**src/rtl/lsu_pkg.sv**
```systemverilog
// Shared definitions for the load/store + write-back stage:
// access-size encodings, FSM state type and datapath width.
package lsu_pkg;

    localparam int DATA_W = 32;

    localparam logic [2:0] F3_B  = 3'b000;
    localparam logic [2:0] F3_H  = 3'b001;
    localparam logic [2:0] F3_W  = 3'b010;
    localparam logic [2:0] F3_BU = 3'b100;
    localparam logic [2:0] F3_HU = 3'b101;

    typedef enum logic [1:0] {
        IDLE,
        REQ,
        WB
    } state_t;

endpackage

```
**src/rtl/lsu_align.sv**
```systemverilog
// Byte-lane steering for the load/store unit.
// Store side: byte enables, replicated write data and misalignment flag.
// Load side: byte/halfword selection with sign or zero extension.
// Undefined access sizes behave as full-word accesses.
module lsu_align
    import lsu_pkg::*;
(
    input  logic [2:0]        st_funct3,
    input  logic [1:0]        st_offset,
    input  logic [DATA_W-1:0] st_data,
    output logic [3:0]        st_be,
    output logic [DATA_W-1:0] st_wdata,
    output logic              misalign,
    input  logic [2:0]        ld_funct3,
    input  logic [1:0]        ld_offset,
    input  logic [DATA_W-1:0] ld_rdata,
    output logic [DATA_W-1:0] ld_data
);

    logic [7:0]  ld_byte;
    logic [15:0] ld_half;

    // Store lane enables, lane-replicated data and alignment check
    always_comb begin
        st_be    = '1;
        st_wdata = st_data;
        misalign = 1'b0;
        case (st_funct3)
            F3_B, F3_BU: begin
                st_be    = 4'b0001 << st_offset;
                st_wdata = {4{st_data[7:0]}};
            end
            F3_H, F3_HU: begin
                st_be    = st_offset[1] ? 4'b1100 : 4'b0011;
                st_wdata = {2{st_data[15:0]}};
                misalign = st_offset[0];
            end
            default: misalign = (st_offset != 2'b00);
        endcase
    end

    // Load lane selection and extension
    always_comb begin
        case (ld_offset)
            2'd0:    ld_byte = ld_rdata[7:0];
            2'd1:    ld_byte = ld_rdata[15:8];
            2'd2:    ld_byte = ld_rdata[23:16];
            default: ld_byte = ld_rdata[31:24];
        endcase
        ld_half = ld_offset[1] ? ld_rdata[31:16] : ld_rdata[15:0];
        case (ld_funct3)
            F3_B:    ld_data = {{24{ld_byte[7]}}, ld_byte};
            F3_BU:   ld_data = {24'b0, ld_byte};
            F3_H:    ld_data = {{16{ld_half[15]}}, ld_half};
            F3_HU:   ld_data = {16'b0, ld_half};
            default: ld_data = ld_rdata;
        endcase
    end

endmodule

```
**src/rtl/lsu_wb.sv**
```systemverilog
// Load/store and write-back stage following execute.
// Accepts one record from EX, performs an optional memory access over a
// req/ack handshake and drives the register-file write port.
// Optional: define LSU_TIMEOUT_EN to abort requests unacknowledged for
// TIMEOUT_CYCLES cycles (reported as err with no register write).
module lsu_wb
    import lsu_pkg::*;
#(
    parameter int DATA_W         = 32,
    parameter int TIMEOUT_CYCLES = 15
) (
    input  logic              clk,
    input  logic              rst_n,
    input  logic              ex_valid,
    output logic              ex_ready,
    input  logic [DATA_W-1:0] ex_z,
    input  logic [DATA_W-1:0] ex_rd2,
    input  logic [4:0]        ex_rd,
    input  logic [2:0]        ex_funct3,
    input  logic              ex_mem_read,
    input  logic              ex_mem_write,
    input  logic              ex_reg_write,
    output logic              mem_req,
    output logic              mem_we,
    output logic [DATA_W-1:0] mem_addr,
    output logic [DATA_W-1:0] mem_wdata,
    output logic [3:0]        mem_be,
    input  logic              mem_ack,
    input  logic [DATA_W-1:0] mem_rdata,
    output logic              wb_valid,
    output logic              wb_we,
    output logic [4:0]        wb_rd,
    output logic [DATA_W-1:0] wb_data,
    output logic              err
);

    state_t state, state_nxt;

    logic              accept;
    logic              is_mem;
    logic              misalign;
    logic              bad_access;
    logic              timeout;
    logic [3:0]        st_be;
    logic [DATA_W-1:0] st_wdata;
    logic [DATA_W-1:0] ld_data;

    logic [4:0]        rd_q;
    logic              we_q;
    logic              err_q;
    logic              load_q;
    logic [2:0]        f3_q;
    logic [1:0]        off_q;
    logic              mem_we_q;
    logic [DATA_W-1:0] addr_q;
    logic [DATA_W-1:0] wdata_q;
    logic [3:0]        be_q;
    logic [DATA_W-1:0] data_q;

    assign accept     = ex_valid && (state == IDLE);
    assign is_mem     = ex_mem_read || ex_mem_write;
    assign bad_access = is_mem && misalign;

    lsu_align u_align (
        .st_funct3 (ex_funct3),
        .st_offset (ex_z[1:0]),
        .st_data   (ex_rd2),
        .st_be     (st_be),
        .st_wdata  (st_wdata),
        .misalign  (misalign),
        .ld_funct3 (f3_q),
        .ld_offset (off_q),
        .ld_rdata  (mem_rdata),
        .ld_data   (ld_data)
    );

`ifdef LSU_TIMEOUT_EN
    localparam int CNT_W = (TIMEOUT_CYCLES > 1) ? $clog2(TIMEOUT_CYCLES) : 1;

    logic [CNT_W-1:0] cnt;

    // Count cycles spent waiting in REQ; restarts with each accepted record
    always_ff @(posedge clk or negedge rst_n) begin
        if (!rst_n)              cnt <= '0;
        else if (accept)         cnt <= '0;
        else if (state == REQ)   cnt <= cnt + 1'b1;
    end

    // An ack on the last counted cycle takes priority over the abort
    assign timeout = (state == REQ) && !mem_ack &&
                     (cnt == CNT_W'(TIMEOUT_CYCLES - 1));
`else
    logic unused_timeout;

    assign timeout        = 1'b0;
    assign unused_timeout = ^TIMEOUT_CYCLES;
`endif

    // State register
    always_ff @(posedge clk or negedge rst_n) begin
        if (!rst_n) state <= IDLE;
        else        state <= state_nxt;
    end

    // Next-state and handshake outputs
    always_comb begin
        state_nxt = state;
        ex_ready  = 1'b0;
        mem_req   = 1'b0;
        wb_valid  = 1'b0;
        case (state)
            IDLE: begin
                ex_ready = 1'b1;
                if (ex_valid) state_nxt = (is_mem && !misalign) ? REQ : WB;
            end
            REQ: begin
                mem_req = 1'b1;
                if (mem_ack || timeout) state_nxt = WB;
            end
            WB: begin
                wb_valid  = 1'b1;
                state_nxt = IDLE;
            end
            default: state_nxt = IDLE;
        endcase
    end

    // Record capture at accept; load data / abort status captured in REQ
    always_ff @(posedge clk or negedge rst_n) begin
        if (!rst_n) begin
            rd_q     <= '0;
            we_q     <= 1'b0;
            err_q    <= 1'b0;
            load_q   <= 1'b0;
            f3_q     <= '0;
            off_q    <= '0;
            mem_we_q <= 1'b0;
            addr_q   <= '0;
            wdata_q  <= '0;
            be_q     <= '0;
            data_q   <= '0;
        end else if (accept) begin
            rd_q     <= ex_rd;
            we_q     <= ex_reg_write && (ex_rd != 5'd0) && !bad_access;
            err_q    <= bad_access;
            load_q   <= ex_mem_read;
            f3_q     <= ex_funct3;
            off_q    <= ex_z[1:0];
            mem_we_q <= ex_mem_write && !ex_mem_read;
            addr_q   <= {ex_z[DATA_W-1:2], 2'b00};
            wdata_q  <= ex_mem_read ? '0 : st_wdata;
            be_q     <= ex_mem_read ? 4'b1111 : st_be;
            data_q   <= ex_z;
        end else if (state == REQ) begin
            if (mem_ack) begin
                if (load_q) data_q <= ld_data;
            end else if (timeout) begin
                we_q  <= 1'b0;
                err_q <= 1'b1;
            end
        end
    end

    // Memory and write-back buses read zero outside their active state
    assign mem_we    = mem_req && mem_we_q;
    assign mem_addr  = mem_req ? addr_q  : '0;
    assign mem_wdata = mem_req ? wdata_q : '0;
    assign mem_be    = mem_req ? be_q    : '0;
    assign wb_we     = wb_valid && we_q;
    assign wb_rd     = wb_valid ? rd_q   : '0;
    assign wb_data   = wb_valid ? data_q : '0;
    assign err       = wb_valid && err_q;

endmodule

```
**config.mk**
```make
export PLATFORM = asap7
export DESIGN_NAME = lsu_wb
export DESIGN_NICKNAME = d
export VERILOG_FILES = /design/src/rtl/lsu_pkg.sv /design/src/rtl/lsu_align.sv /design/src/rtl/lsu_wb.sv
export SDC_FILE = /design/constraint.sdc
export NUM_CORES = 1
export LEC_CHECK = 0
export ABC_AREA = 1
export BUFFER_PORTS_ARGS = -buffer_cell BUFx2_ASAP7_75t_R
export CAP_MARGIN = 0
export CELL_PAD_IN_SITES_DETAIL_PLACEMENT = 2
export CELL_PAD_IN_SITES_GLOBAL_PLACEMENT = 2
export CORE_MARGIN = 1
export CORE_UTILIZATION = 38
export CORNER = TC
export CTS_CLUSTER_SIZE = 20
export DETAILED_ROUTE_END_ITERATION = 8
export GPL_ROUTABILITY_DRIVEN = 0
export PLACE_DENSITY_LB_ADDON = 0.1
export REMOVE_ABC_BUFFERS = 1
export SLEW_MARGIN = 20
export SYNTH_ARGS = -nofsm -noshare
export SYNTH_HDL_FRONTEND = slang
export SYNTH_HIERARCHICAL = 1
export SYNTH_MINIMUM_KEEP_SIZE = 0
export SYNTH_SLANG_ARGS = --single-unit
```
**constraint.sdc**
```tcl
# times in ps, capacitances in fF
create_clock -name clk -period 880 [get_ports clk]
set_input_delay 44 -clock clk [delete_from_list [all_inputs] [get_ports clk]]
set_output_delay 44 -clock clk [all_outputs]
set_load 1 [all_outputs]
```
# Word-level counts from Yosys, hierarchy flattened
# Index checks and enable logic that the tools add are counted.
# W data, S select, Z words.
# op_classes
n_mux,27
shifts,1
n_reduce_logical,26
n_eq_ne,12
# op_table
op,count
$mux W32,8
$pmux W32 S4,1
$pmux W32 S2,1
$pmux W8 S3,1
$mux W16,1
$eq A3 B3 Y1 const B,4
$mux W4,3
$logic_and A1 B1 Y1,9
$pmux W4 S2,1
$reduce_bool A2 Y1,4
$eq A3 B1 Y1 const B,2
$logic_not A3 Y1,2
$mux W2,3
$mux W1,5
$mux W5,1
$reduce_bool A5 Y1,1
$eq A2 B1 Y1 const B,2
$eq A2 B2 Y1 const B,2
$logic_not A2 Y1,2
$ne A2 B2 Y1 const B,2
$pmux W2 S2,1
$reduce_or A2 Y1,2
$shl A1 B2 Y4 const A,1
$logic_not A1 Y1,3
4 further kinds,4
# totals
in_bits,111
wordCells,78
regBits,114

# Logic depth before layout (Yosys ltp)
# Gate-level depths: netlist of the first run.
# logic_depth
word_depth,8
depth_mapped,12

# Hierarchy
# The synthesis of the first run kept the hierarchy.
# modules_own_cells
mod,seq_area_each_um2,area_each_um2,n_inst,cells_each
lsu_wb,43.215,97.978,1,769
lsu_align,0.000,26.579,1,238

# Worst setup path after synthesis of the first run
# No wires, ideal clock.
# synth_path
path_kind,flip-flop to flip-flop
start,reg f3_q[1]
end,reg data_q[30]
period_less_slack_ps,305.2
arrival_time_ps,282.4
path_buffers,3
slack_ps,574.8
setup_time_ps,22.7
stages_incl_launch_ff,13
path_cell_list,DFFASRHQNx1 INVx1 BUFx6f OR2x2 BUFx6f NOR2x2 OAI21x1 BUFx12f NAND3x2 INVx1 AOI21x1 NOR2x1 OAI21x1
# synth_between
elab_chain_len,6
elab_cells_between_ends,9
cone_classes,3 x eq/ne; 5 x mux; 1 x reduce/logical
# synth_rtl
element,line_no,rtl
"start, declared",lsu_wb.sv:52,logic [2:0] f3_q;
"start signal, assigned",lsu_wb.sv:147,f3_q <= ex_funct3;
"$eq A3 B3 Y1, or another cell as far along",lsu_align.sv:51,case (ld_funct3)
$pmux W32 S4 (*),lsu_align.sv:51,
net ld_data[30],lsu_wb.sv:46,logic [DATA_W-1:0] ld_data;
$mux W32 (*),lsu_wb.sv:156,if (load_q) data_q <= ld_data;
$mux W32 (*),lsu_wb.sv:155,if (mem_ack) begin
$mux W32 (*),lsu_wb.sv:154,end else if (state == REQ) begin
$mux W32 (*),lsu_wb.sv:142,end else if (accept) begin
"end signal, assigned",lsu_wb.sv:153,data_q <= ex_z;
"end signal, assigned",lsu_wb.sv:156,
"end, declared",lsu_wb.sv:58,logic [DATA_W-1:0] data_q;
# The timed path passes the listed nets; every way through them passes the cells marked *. The select of a mux whose other input is x is not followed.
# A chain may end at the register's enable or synchronous reset.

# Final worst setup path of the first run
# layout_path
start,reg state[0]
end,out mem_wdata[5]
# layout_between
elab_chain_len,3
# layout_rtl
element,line_no,rtl
"start, declared",lsu_wb.sv:37,"state_t state, state_nxt;"
"start signal, assigned",lsu_wb.sv:102,else state <= state_nxt;
$eq A2 B1 Y1,lsu_wb.sv:111,case (state)
$mux W1,lsu_wb.sv:111,
$mux W32,lsu_wb.sv:167,assign mem_wdata = mem_req ? wdata_q : '0;
"end, declared",lsu_wb.sv:26,"output logic [DATA_W-1:0] mem_wdata,"
# No other way between the ends.

==> results of run 1 <==
==> how the worst min path moves through the flow <==
stage                      end    startpoint  depth (start not counted)
floorplan           addr_q[10]         rst_n                          0
global placement       be_q[2]       be_q[2]                          1
detailed placement     be_q[2]       be_q[2]                          1
CTS                    f3_q[0]  ex_funct3[0]                          3
global route          off_q[0]       ex_z[0]                          4
finish              addr_q[16]         rst_n                          3
==> power groups by stage <==
stage	registers (W)	clock network (W)	logic, W
6_report	0.000214	0.000167	0.000366
5_1_grt	0.000216	0.000175	0.000388
3_5_place_dp	0.000217	0	0.000360
4_1_cts	0.000215	0.000170	0.000368
3_3_place_gp	0.000216	0	0.000357
2_1_floorplan	0.000220	0	0.000298
==> cell usage in the layout (no fill, tap or decap), types with 9 or more instances in the layout <==
cell type,count
BUFx2,302
INVx1,199
AO21x1,118
AND3x1,117
DFFASRHQNx1,114
TIEHIx1,114
NOR2x1,78
AND2x2,61
OAI21x1,43
NAND2x1,42
AOI21x1,41
NAND3x1,33
NAND3x2,18
BUFx10,17
AOI22x1,11
BUFx3,10
OA21x2,9
==> final cells by class <==
class	count	area (sq um)	share of cell area, %
tap	132	3.85	2.51
multi-input combinational	602	63.6	41.5
sequential	114	43.2	28.2
clock inverter	11	0.991	0.646
inverter	204	9.10	5.93
tie	116	5.07	3.31
clock buffer	19	3.75	2.44
timing repair buffer	316	23.8	15.5
==> critical path: stages, from the launching register on <==
cell and delay, ps:
DFFASRHQNx1 124, BUFx3 68, INVx2 61, BUFx3 72, AND3x1 45, BUFx2 22
==> state kept, by name, indices dropped and copies added (netlist names) <==
signal,cells
rd_q,5
data_q,32
we_q,1
be_q,4
off_q,2
mem_we_q,1
addr_q,30
err_q,1
wdata_q,32
f3_q,3
state,2
load_q,1
==> layer usage <==
layer / routed length [um] / up-vias / GRT usage, %
M4: 261 / 145 / 3.55
M2: 1350 / 5428 / 22.8
M1: - / 3768 / -
M5: 174 / 0 / 3.67
M7: 0 / - / 0
M6: 0 / 0 / 0
M3: 1580 / 478 / 19.8
==> timing repair <==
item	4_1_cts	5_1_grt
resized for setup	0	0
hold endpoints to repair	143	9
hold buffers	75	9
==> logic make-up after synthesis <==
family,synth area share [%]
other,0.0702
AND/OR/NAND/NOR,31.2
buffers and inverters,14.2
AO/OA/AOI/OAI,19.7
XOR/XNOR,0.140
flip-flops,34.7
==> metrics by stage <==
stage / cells / setup WS [ps] / hold slack, ps
2_1_floorplan: 1036 / -38.6 / 22.8
3_3_place_gp: 1398 / 403 / 57.9
3_5_place_dp: 1398 / 404 / 59.3
4_1_cts: 1503 / 325 / 0.698
5_1_grt: 1514 / 310 / 0.911
6_report: 1514 / 337 / 3.71
==> results.yml, run 1 <==
outcome:
  status: "completed"
synthesis:
  async_flop_share_pct: 100
  yosys_warnings: 33
  synth_seq_cells: 114
  netlist_area_sq_um: 125
  avgSynthCellArea_sq_um: 0.124
  synthTopCellsByCount: "INVx1, AO21x1, AND3x1"
  synth-main-ff-cell: "DFFASRHQNx1"
  yosysMostFrequentCell: "INVx1"
  synth_cell_type_count: 34
  ys_seq_area_share_pct: 34.7
  yosysTopAreaCell: "DFFASRHQNx1"
  synth_area_leaders: "DFFASRHQNx1, AO21x1, AND3x1, INVx1, NOR2x1"
  netlist.area_leader.share_pct: 34.7
  synthCells: 1007
routing:
  routed_wl_um: 3370
  drtIter0Drc: 189
  first_pass_iters: 3
  antenna_left: 0
  via_count: 9819
  drc: 0
  avgViaCountPerCell: 6.49
  post_drt_wl_per_cell_um: 2.23
final_layout:
  fin_util_pct: 47.7
  nets: 1482
  num_antenna_cells: 0
  final_area_sq_um: 153
  layout-drive-gt1-share_pct: 33.0
  fillCellCount: 2331
  area_growth_pct: 23.2
power:
  power.density_nw_per_um2: 4870
  p_total_w: 0.000747
  switchingPower_w: 0.000306
  share_comb_of_total_power_pct: 48.9
  swShare_pct: 41.0
  cellInternalPower_w: 0.000441
  power_leakage_nw: 111
  vdd_drop_max_uv: 1630
  clkPwrFrac_pct: 22.4
  power_frac_seq_pct: 28.7
floorplan:
  initial_core_util_pct: 38.8
  chipWidth_um: 20.1
  rows: 66
  ios: 222
  die_y_um: 20.1
  core_sq_um: 321
  die_area_sq_um: 404
worst_setup_path:
  critical_path_class: "reg2out"
  cp_data_arrival_time_ps: 499
  regToRegSetupSlack_ps: 391
  required_ps: 836
  critPathCaptureType: "primary output"
  reg2reg_to: "data_q[23]"
  critPathCapture: "mem_wdata[5]"
  reg2reg_from: "state[1]"
  worstPathMaxFanout: 49
  startpoint: "state[0]"
  startpoint_type: "flop"
  reg2reg_depth: 5
cts:
  cts_tree: "built"
  insertion_delay_ps: 85
  numCtsBuffers: 17
  clock_sinks: 114
  cts_setup_buffers: 0
  clkTransAtPathRegs_ps: 14
  cts_root_buf: "BUFx4"
  htreeDepth: 4
  clock_path_buffers: 2
placed_design:
  port_buffers: 219
  dpl_cell_area_sq_um: 142
  place_hpwl_um: 2300
timing:
  rsz0062_at_grt: "no"
  hold_viol_final: 0
  clock_skew_ps: 5.84
  fin_setup_tns_ps: 0
  fin_crit_sh_pct: 61.7
  maxSlewHeadroom_pct: 31.0
  fmax_mhz: 1840
  maxSlewViolCount: 0
  min_period_ps: 543
  tightest_slew_ps: 221
  finalSetupViolations: 0
global_routing:
  overflow: 0
  grt_max_degree: 72
  grt_pass1_vias: 9790
  track_usage_pct: 10.2
  grt_first_pass_wirelength_um: 5180
flow_run:
  cap_violations: 0
min_path:
  min_path_type: "in2async"
(Power assumes the default switching activity.)
==> inputs of run 2 (changes only) <==
- ABC_AREA: 1 -> 0
- CORE_UTILIZATION: 38 -> 32
- clock period: 880 -> 460 ps (I/O delays scaled with it)
==> run 2 against run 1 <==
Flip-flop and latch count stayed put. Clock-buffer cell count is 10 higher. Final area fell by 3.7%. Critical endpoint is now wb_data[6]. Largest power group unchanged. Highest routed layer unchanged.
==> results.yml, run 2 <==
floorplan:
  initial_core_util_pct: 32.6
  die_y_um: 20.6
  rows: 68
  ios: 222
  chipWidth_um: 20.6
  core_sq_um: 340
  die_area_sq_um: 424
worst_setup_path:
  cp_data_arrival_time_ps: 399
  required_ps: 437
  regToRegSetupSlack_ps: 65
  reg2reg_to: "data_q[12]"
  worstPathMaxFanout: 31
  startpoint: "state[1]"
  startpoint_type: "flop"
  critPathCaptureType: "primary output"
  reg2reg_from: "off_q[0]"
  critical_path_class: "reg2out"
  reg2reg_depth: 8
routing:
  drc: 0
  routed_wl_um: 3330
  antenna_left: 0
  post_drt_wl_per_cell_um: 2.34
  drtIter0Drc: 145
  via_count: 9276
  avgViaCountPerCell: 6.53
  first_pass_iters: 4
cts:
  insertion_delay_ps: 85
  cts_tree: "built"
  numCtsBuffers: 17
  htreeDepth: 4
  cts_root_buf: "BUFx4"
  clkTransAtPathRegs_ps: 14
  clock_sinks: 114
  cts_resized: 0
  clock_path_buffers: 2
final_layout:
  top_regs: "data_q x32, wdata_q x32, addr_q x30"
  register_area_sq_um: 43.2
  layout-drive-gt1-share_pct: 43.6
  final_cell_mix: "BUFx2, DFFASRHQNx1, TIEHIx1"
  fillCellCount: 2299
  nets: 1383
  layout_commonest_cell: "BUFx2"
  num_antenna_cells: 0
  multi_input_area_sq_um: 57.1
  area_growth_pct: 33.4
timing:
  fin_setup_tns_ps: 0
  finalSetupViolations: 0
  tightest_slew_ps: 175
  fmax_mhz: 2370
  hold_viol_final: 0
  maxSlewViolCount: 0
  rsz0062_at_grt: "no"
  fin_crit_sh_pct: 91.7
  setup_slack_ps: 38.2
  min_period_ps: 422
  maxSlewHeadroom_pct: 45.2
  clock_skew_ps: 5.13
placed_design:
  place_hpwl_um: 2240
  port_buffers: 219
  post-place-ws_ps: 69.3
global_routing:
  grt_first_pass_wirelength_um: 5180
  grt_max_degree: 69
  track_usage_pct: 9.63
  grt_pass1_vias: 9455
  overflow: 0
power:
  power.density_nw_per_um2: 9520
  share_comb_of_total_power_pct: 40.3
  vdd_drop_max_uv: 2850
  power_frac_seq_pct: 35.1
  cellInternalPower_w: 0.000889
  clkPwrFrac_pct: 24.5
  power_leakage_nw: 109
  switchingPower_w: 0.000517
  swShare_pct: 36.8
synthesis:
  async_flop_share_pct: 100
  synthTopCellsByCount: "DFFASRHQNx1, NOR2x1, AO21x1"
  netlist.area_leader.share_pct: 39.0
  synth_cell_type_count: 34
  yosysMostFrequentCell: "DFFASRHQNx1"
  synthCells: 813
  yosysTopAreaCell: "DFFASRHQNx1"
  yosys_warnings: 33
  avgSynthCellArea_sq_um: 0.136
  synth_seq_cells: 114
  netlist_area_sq_um: 111
  synth_area_leaders: "DFFASRHQNx1, NOR2x1, OAI21x1, AO21x1, NAND2x2"
  synth-main-ff-cell: "DFFASRHQNx1"
  ys_seq_area_share_pct: 39.0
min_path:
  hold_depth: 6
  min_from: "ex_rd2[17]"
  min_path_type: "in2reg"
  min_to: "wdata_q[17]"
outcome:
  status: "completed"
flow_run:
  cap_violations: 0
-- run 2: cell count changes after synthesis, moves of 13 or more --
cell	delta
AND2x2	-15
AND3x1	-112
AND4x1	+32
AO21x1	-49
AO22x1	+13
INVx1	-142
NAND2x2	+23
NAND3x1	-33
NAND3x2	-17
NOR2x1	+33
OAI21x1	+23
OR2x2	+15
OR3x1	+43
-- run 2: how the worst max path moves through the flow --
| stage | endpoint | slack, ps |
|---|---|---|
| floorplan | data_q[0] | -169 |
| global placement | data_q[10] | 77 |
| detailed placement | data_q[10] | 69 |
| CTS | wb_data[17] | 35 |
| global route | wb_data[6] | 15 |
| finish | wb_data[6] | 38 |
-- run 2: power groups by stage --
| stage | Clock (W) | Combinational, W | Sequential [W] |
|---|---|---|---|
| floorplan | 0 | 0.000408 | 0.000493 |
| global route | 0.000361 | 0.000603 | 0.000501 |
| CTS | 0.000352 | 0.000568 | 0.000494 |
| finish | 0.000345 | 0.000567 | 0.000494 |
| global placement | 0 | 0.000532 | 0.000499 |
| detailed placement | 0 | 0.000536 | 0.000499 |
-- run 2: cell type report --
| type | instances | share of cell area [%] |
|---|---|---|
| Sequential cell | 114 | 29.3 |
| Inverter | 59 | 1.76 |
| Tie cell | 116 | 3.44 |
| Clock buffer | 29 | 3.44 |
| Tap cell | 136 | 2.68 |
| Timing Repair Buffer | 403 | 20.7 |
| Clock inverter | 2 | 0.109 |
| Multi-Input combinational cell | 561 | 38.7 |
-- run 2: per-stage QoR --
step                utilization (%)  total power, W  cell area (sq um)  hold slack (ps)  std cells
finish                         43.4         0.00141                148             5.64       1420
global route                   43.4         0.00147                148             1.18       1420
CTS                            43.2         0.00141                147           0.0513       1416
detailed placement             38.2         0.00104                130             47.3       1224
global placement               38.2         0.00103                130             48.4       1224
floorplan                         -        0.000901                108             1.84        850
-- run 2: critical path: stages, from the launching register on --
cell and delay [ps]:
DFFASRHQNx1 73, BUFx3 50, INVx1 23, NAND2x1 21, BUFx3 62, NOR2x1 29, BUFx2 27
-- run 2: logic make-up after synthesis --
family,Yosys count,share of synthesized area [%]
AOI/OAI and AO/OA,229,23.1
DFF,114,39.0
other,2,0.0790
buffers and inverters,136,9.32
and+or+nand+nor,332,28.5
-- run 2: timing repair --
| action | in CTS | in global routing |
|---|---|---|
| hold buffers | 161 | 2 |
| endpoints found under the hold margin | 151 | 5 |
| setup buffers | 0 | 0 |
| endpoints found under the setup margin | 0 | 0 |
-- run 2: per-layer routing --
metal  global-route usage (%)  routed length (um)  part of all wire, %  vias to the layer above
M5                       3.95                 182                  5.5                        0
M1                          -                   -                    -                     3523
M2                       22.2                1400                   42                     5172
M6                          0                   0                    0                        0
M3                       18.3                1530                   46                      436
M4                       2.92                 211                  6.3                      145
M7                          0                   0                    0                        -
==> inputs of run 3 (changes only) <==
- PLACE_DENSITY: default -> 0.84
- PLACE_DENSITY_LB_ADDON: 0.1 -> default
==> run 3 against run 2 <==
Largest power group unchanged. Critical path type unchanged. Register-to-register slack got worse by 20 ps. Setup slack got worse by 1.5 ps. Core utilization fell by 0.27 points. Clock skew up 0.31 ps. Die area unchanged. Via count increased by 4.1%. Clock power is essentially flat. Combinational power grew 2%. Flip-flop and latch count unchanged. Global-route usage rose by 0.87 points. Clock-buffer cell count shrank 2. Routed wire length grew 11%.
==> results.yml, run 3 (synthesis gave the netlist of run 2 again) <==
cts:
  cts_root_buf: "BUFx4"
  clock_sinks: 114
  cts_tree: "built"
  clkTransAtPathRegs_ps: 15
  insertion_delay_ps: 84
  cts_setup_buffers: 0
  htreeDepth: 4
  numCtsBuffers: 17
  clock_path_buffers: 2
  cts_resized: 0
  hold_buffers: 148
min_path:
  min_to: "wdata_q[24]"
  min_from: "ex_rd2[24]"
  hold_depth: 6
  min_path_type: "in2reg"
final_layout:
  final_cell_mix: "BUFx2, DFFASRHQNx1, TIEHIx1"
  nets: 1372
  num_antenna_cells: 0
  area_growth_pct: 32.6
  layout_commonest_cell: "BUFx2"
  layout-drive-gt1-share_pct: 43.0
  top_regs: "data_q x32, wdata_q x32, addr_q x30"
  fillCellCount: 2234
  fin_util_pct: 43.2
routing:
  routed_wl_um: 3700
  post_drt_wl_per_cell_um: 2.63
  drc: 0
  via_count: 9655
  drtIter0Drc: 194
  antenna_left: 0
  avgViaCountPerCell: 6.86
  first_pass_iters: 5
placed_design:
  port_buffers: 219
  place_hpwl_um: 2340
floorplan:
  rows: 68
  die_y_um: 20.6
  ios: 222
  initial_core_util_pct: 32.6
  core_sq_um: 340
  chipWidth_um: 20.6
  die_area_sq_um: 424
power:
  power.density_nw_per_um2: 9680
  share_comb_of_total_power_pct: 40.6
  p_total_w: 0.00142
  vdd_drop_max_uv: 2670
  cellInternalPower_w: 0.000887
  clkPwrFrac_pct: 24.3
  power_leakage_nw: 108
  swShare_pct: 37.6
  switchingPower_w: 0.000534
  power_frac_seq_pct: 35.1
timing:
  clock_skew_ps: 5.43
  maxSlewHeadroom_pct: 44.8
  fin_setup_tns_ps: 0
  fmax_mhz: 2360
  hold_viol_final: 0
  rsz0062_at_grt: "no"
  min_period_ps: 423
  maxSlewViolCount: 0
  tightest_slew_ps: 177
  fin_crit_sh_pct: 92.0
  finalSetupViolations: 0
worst_setup_path:
  crit_chain: "INVx1 > NAND2x1 > BUFx6f > NOR2x1 > BUFx2"
  reg2reg_depth: 8
  critical_path_class: "reg2out"
  critPathCaptureType: "primary output"
  cp_slowest_stage_delay_ps: 95
  reg2reg_from: "off_q[0]"
  required_ps: 437
  slowest_stage: "DFFASRHQNx1"
  regToRegSetupSlack_ps: 45
  worstPathMaxFanout: 66
  startpoint_type: "flop"
  cp_data_arrival_time_ps: 400
  reg2reg_to: "data_q[11]"
flow_run:
  cap_violations: 0
global_routing:
  groute.layer.m3.usage_pct: 21.9
  busiest_layer: "M3"
  use_m4_pct: 2.46
  grt_pass1_vias: 9632
  grt_util_m2_pct: 21.7
  overflow: 0
  grt_max_degree: 69
  track_usage_pct: 10.5
  grt_first_pass_wirelength_um: 5600
outcome:
  status: "completed"
==> run 3: cell count changes in the layout (fill, tap and decap cells not counted), sizes merged <==
cell / before / now
BUF: 432 / 419
==> run 3: worst max path at each step <==
stage	startpoint	to	slack (ps)
after global placement	off_q[0]	data_q[14]	76
after detailed placement	off_q[0]	data_q[11]	64
after global routing	state[0]	mem_addr[13]	16
after CTS	state[0]	mem_addr[5]	39
final	state[0]	mem_wdata[30]	37
after floorplan	state[1]	data_q[0]	-169
==> run 3: metrics by stage <==
step	hold slack (ps)	area (sq um)	setup WS, ps	cells
floorplan	1.84	108	-169	850
global placement	45.1	130	75.7	1226
detailed placement	48.3	130	64.1	1226
CTS	0.00357	146	39.0	1403
global route	0.708	147	16.3	1407
finish	4.17	147	36.7	1407
==> run 3: critical path, delay by kind of cell, from the launching register on <==
kind                   cells  cell delay [ps]
flip-flops                 1               95
AND/OR/NAND/NOR            2               55
buffers and inverters      3              133
==> run 3: layout make-up <==
cell class	instances	area, sq um	area share, %
tap	136	3.97	2.70
sequential	114	43.2	29.4
inverter	59	2.60	1.77
multi-input combinational	561	57.1	38.9
clock inverter	2	0.160	0.109
timing repair buffer	392	29.7	20.2
tie	116	5.07	3.46
clock buffer	27	5.00	3.41
==> run 3: power by group through the flow <==
stage / Sequential (W) / Combinational (W) / Clock, W
2_1_floorplan: 0.000493 / 0.000408 / 0
3_3_place_gp: 0.000499 / 0.000528 / 0
3_5_place_dp: 0.000501 / 0.000538 / 0
4_1_cts: 0.000496 / 0.000568 / 0.000348
5_1_grt: 0.000505 / 0.000606 / 0.000358
6_report: 0.000499 / 0.000576 / 0.000345
==> run 3: routing by layer <==
| layer | share of wire, % | wire length (um) |
|---|---|---|
| M2 | 36 | 1330 |
| M3 | 50 | 1860 |
| M4 | 6.6 | 244 |
| M5 | 7.2 | 266 |
| M6 | 0 | 0 |
| M7 | 0 | 0 |
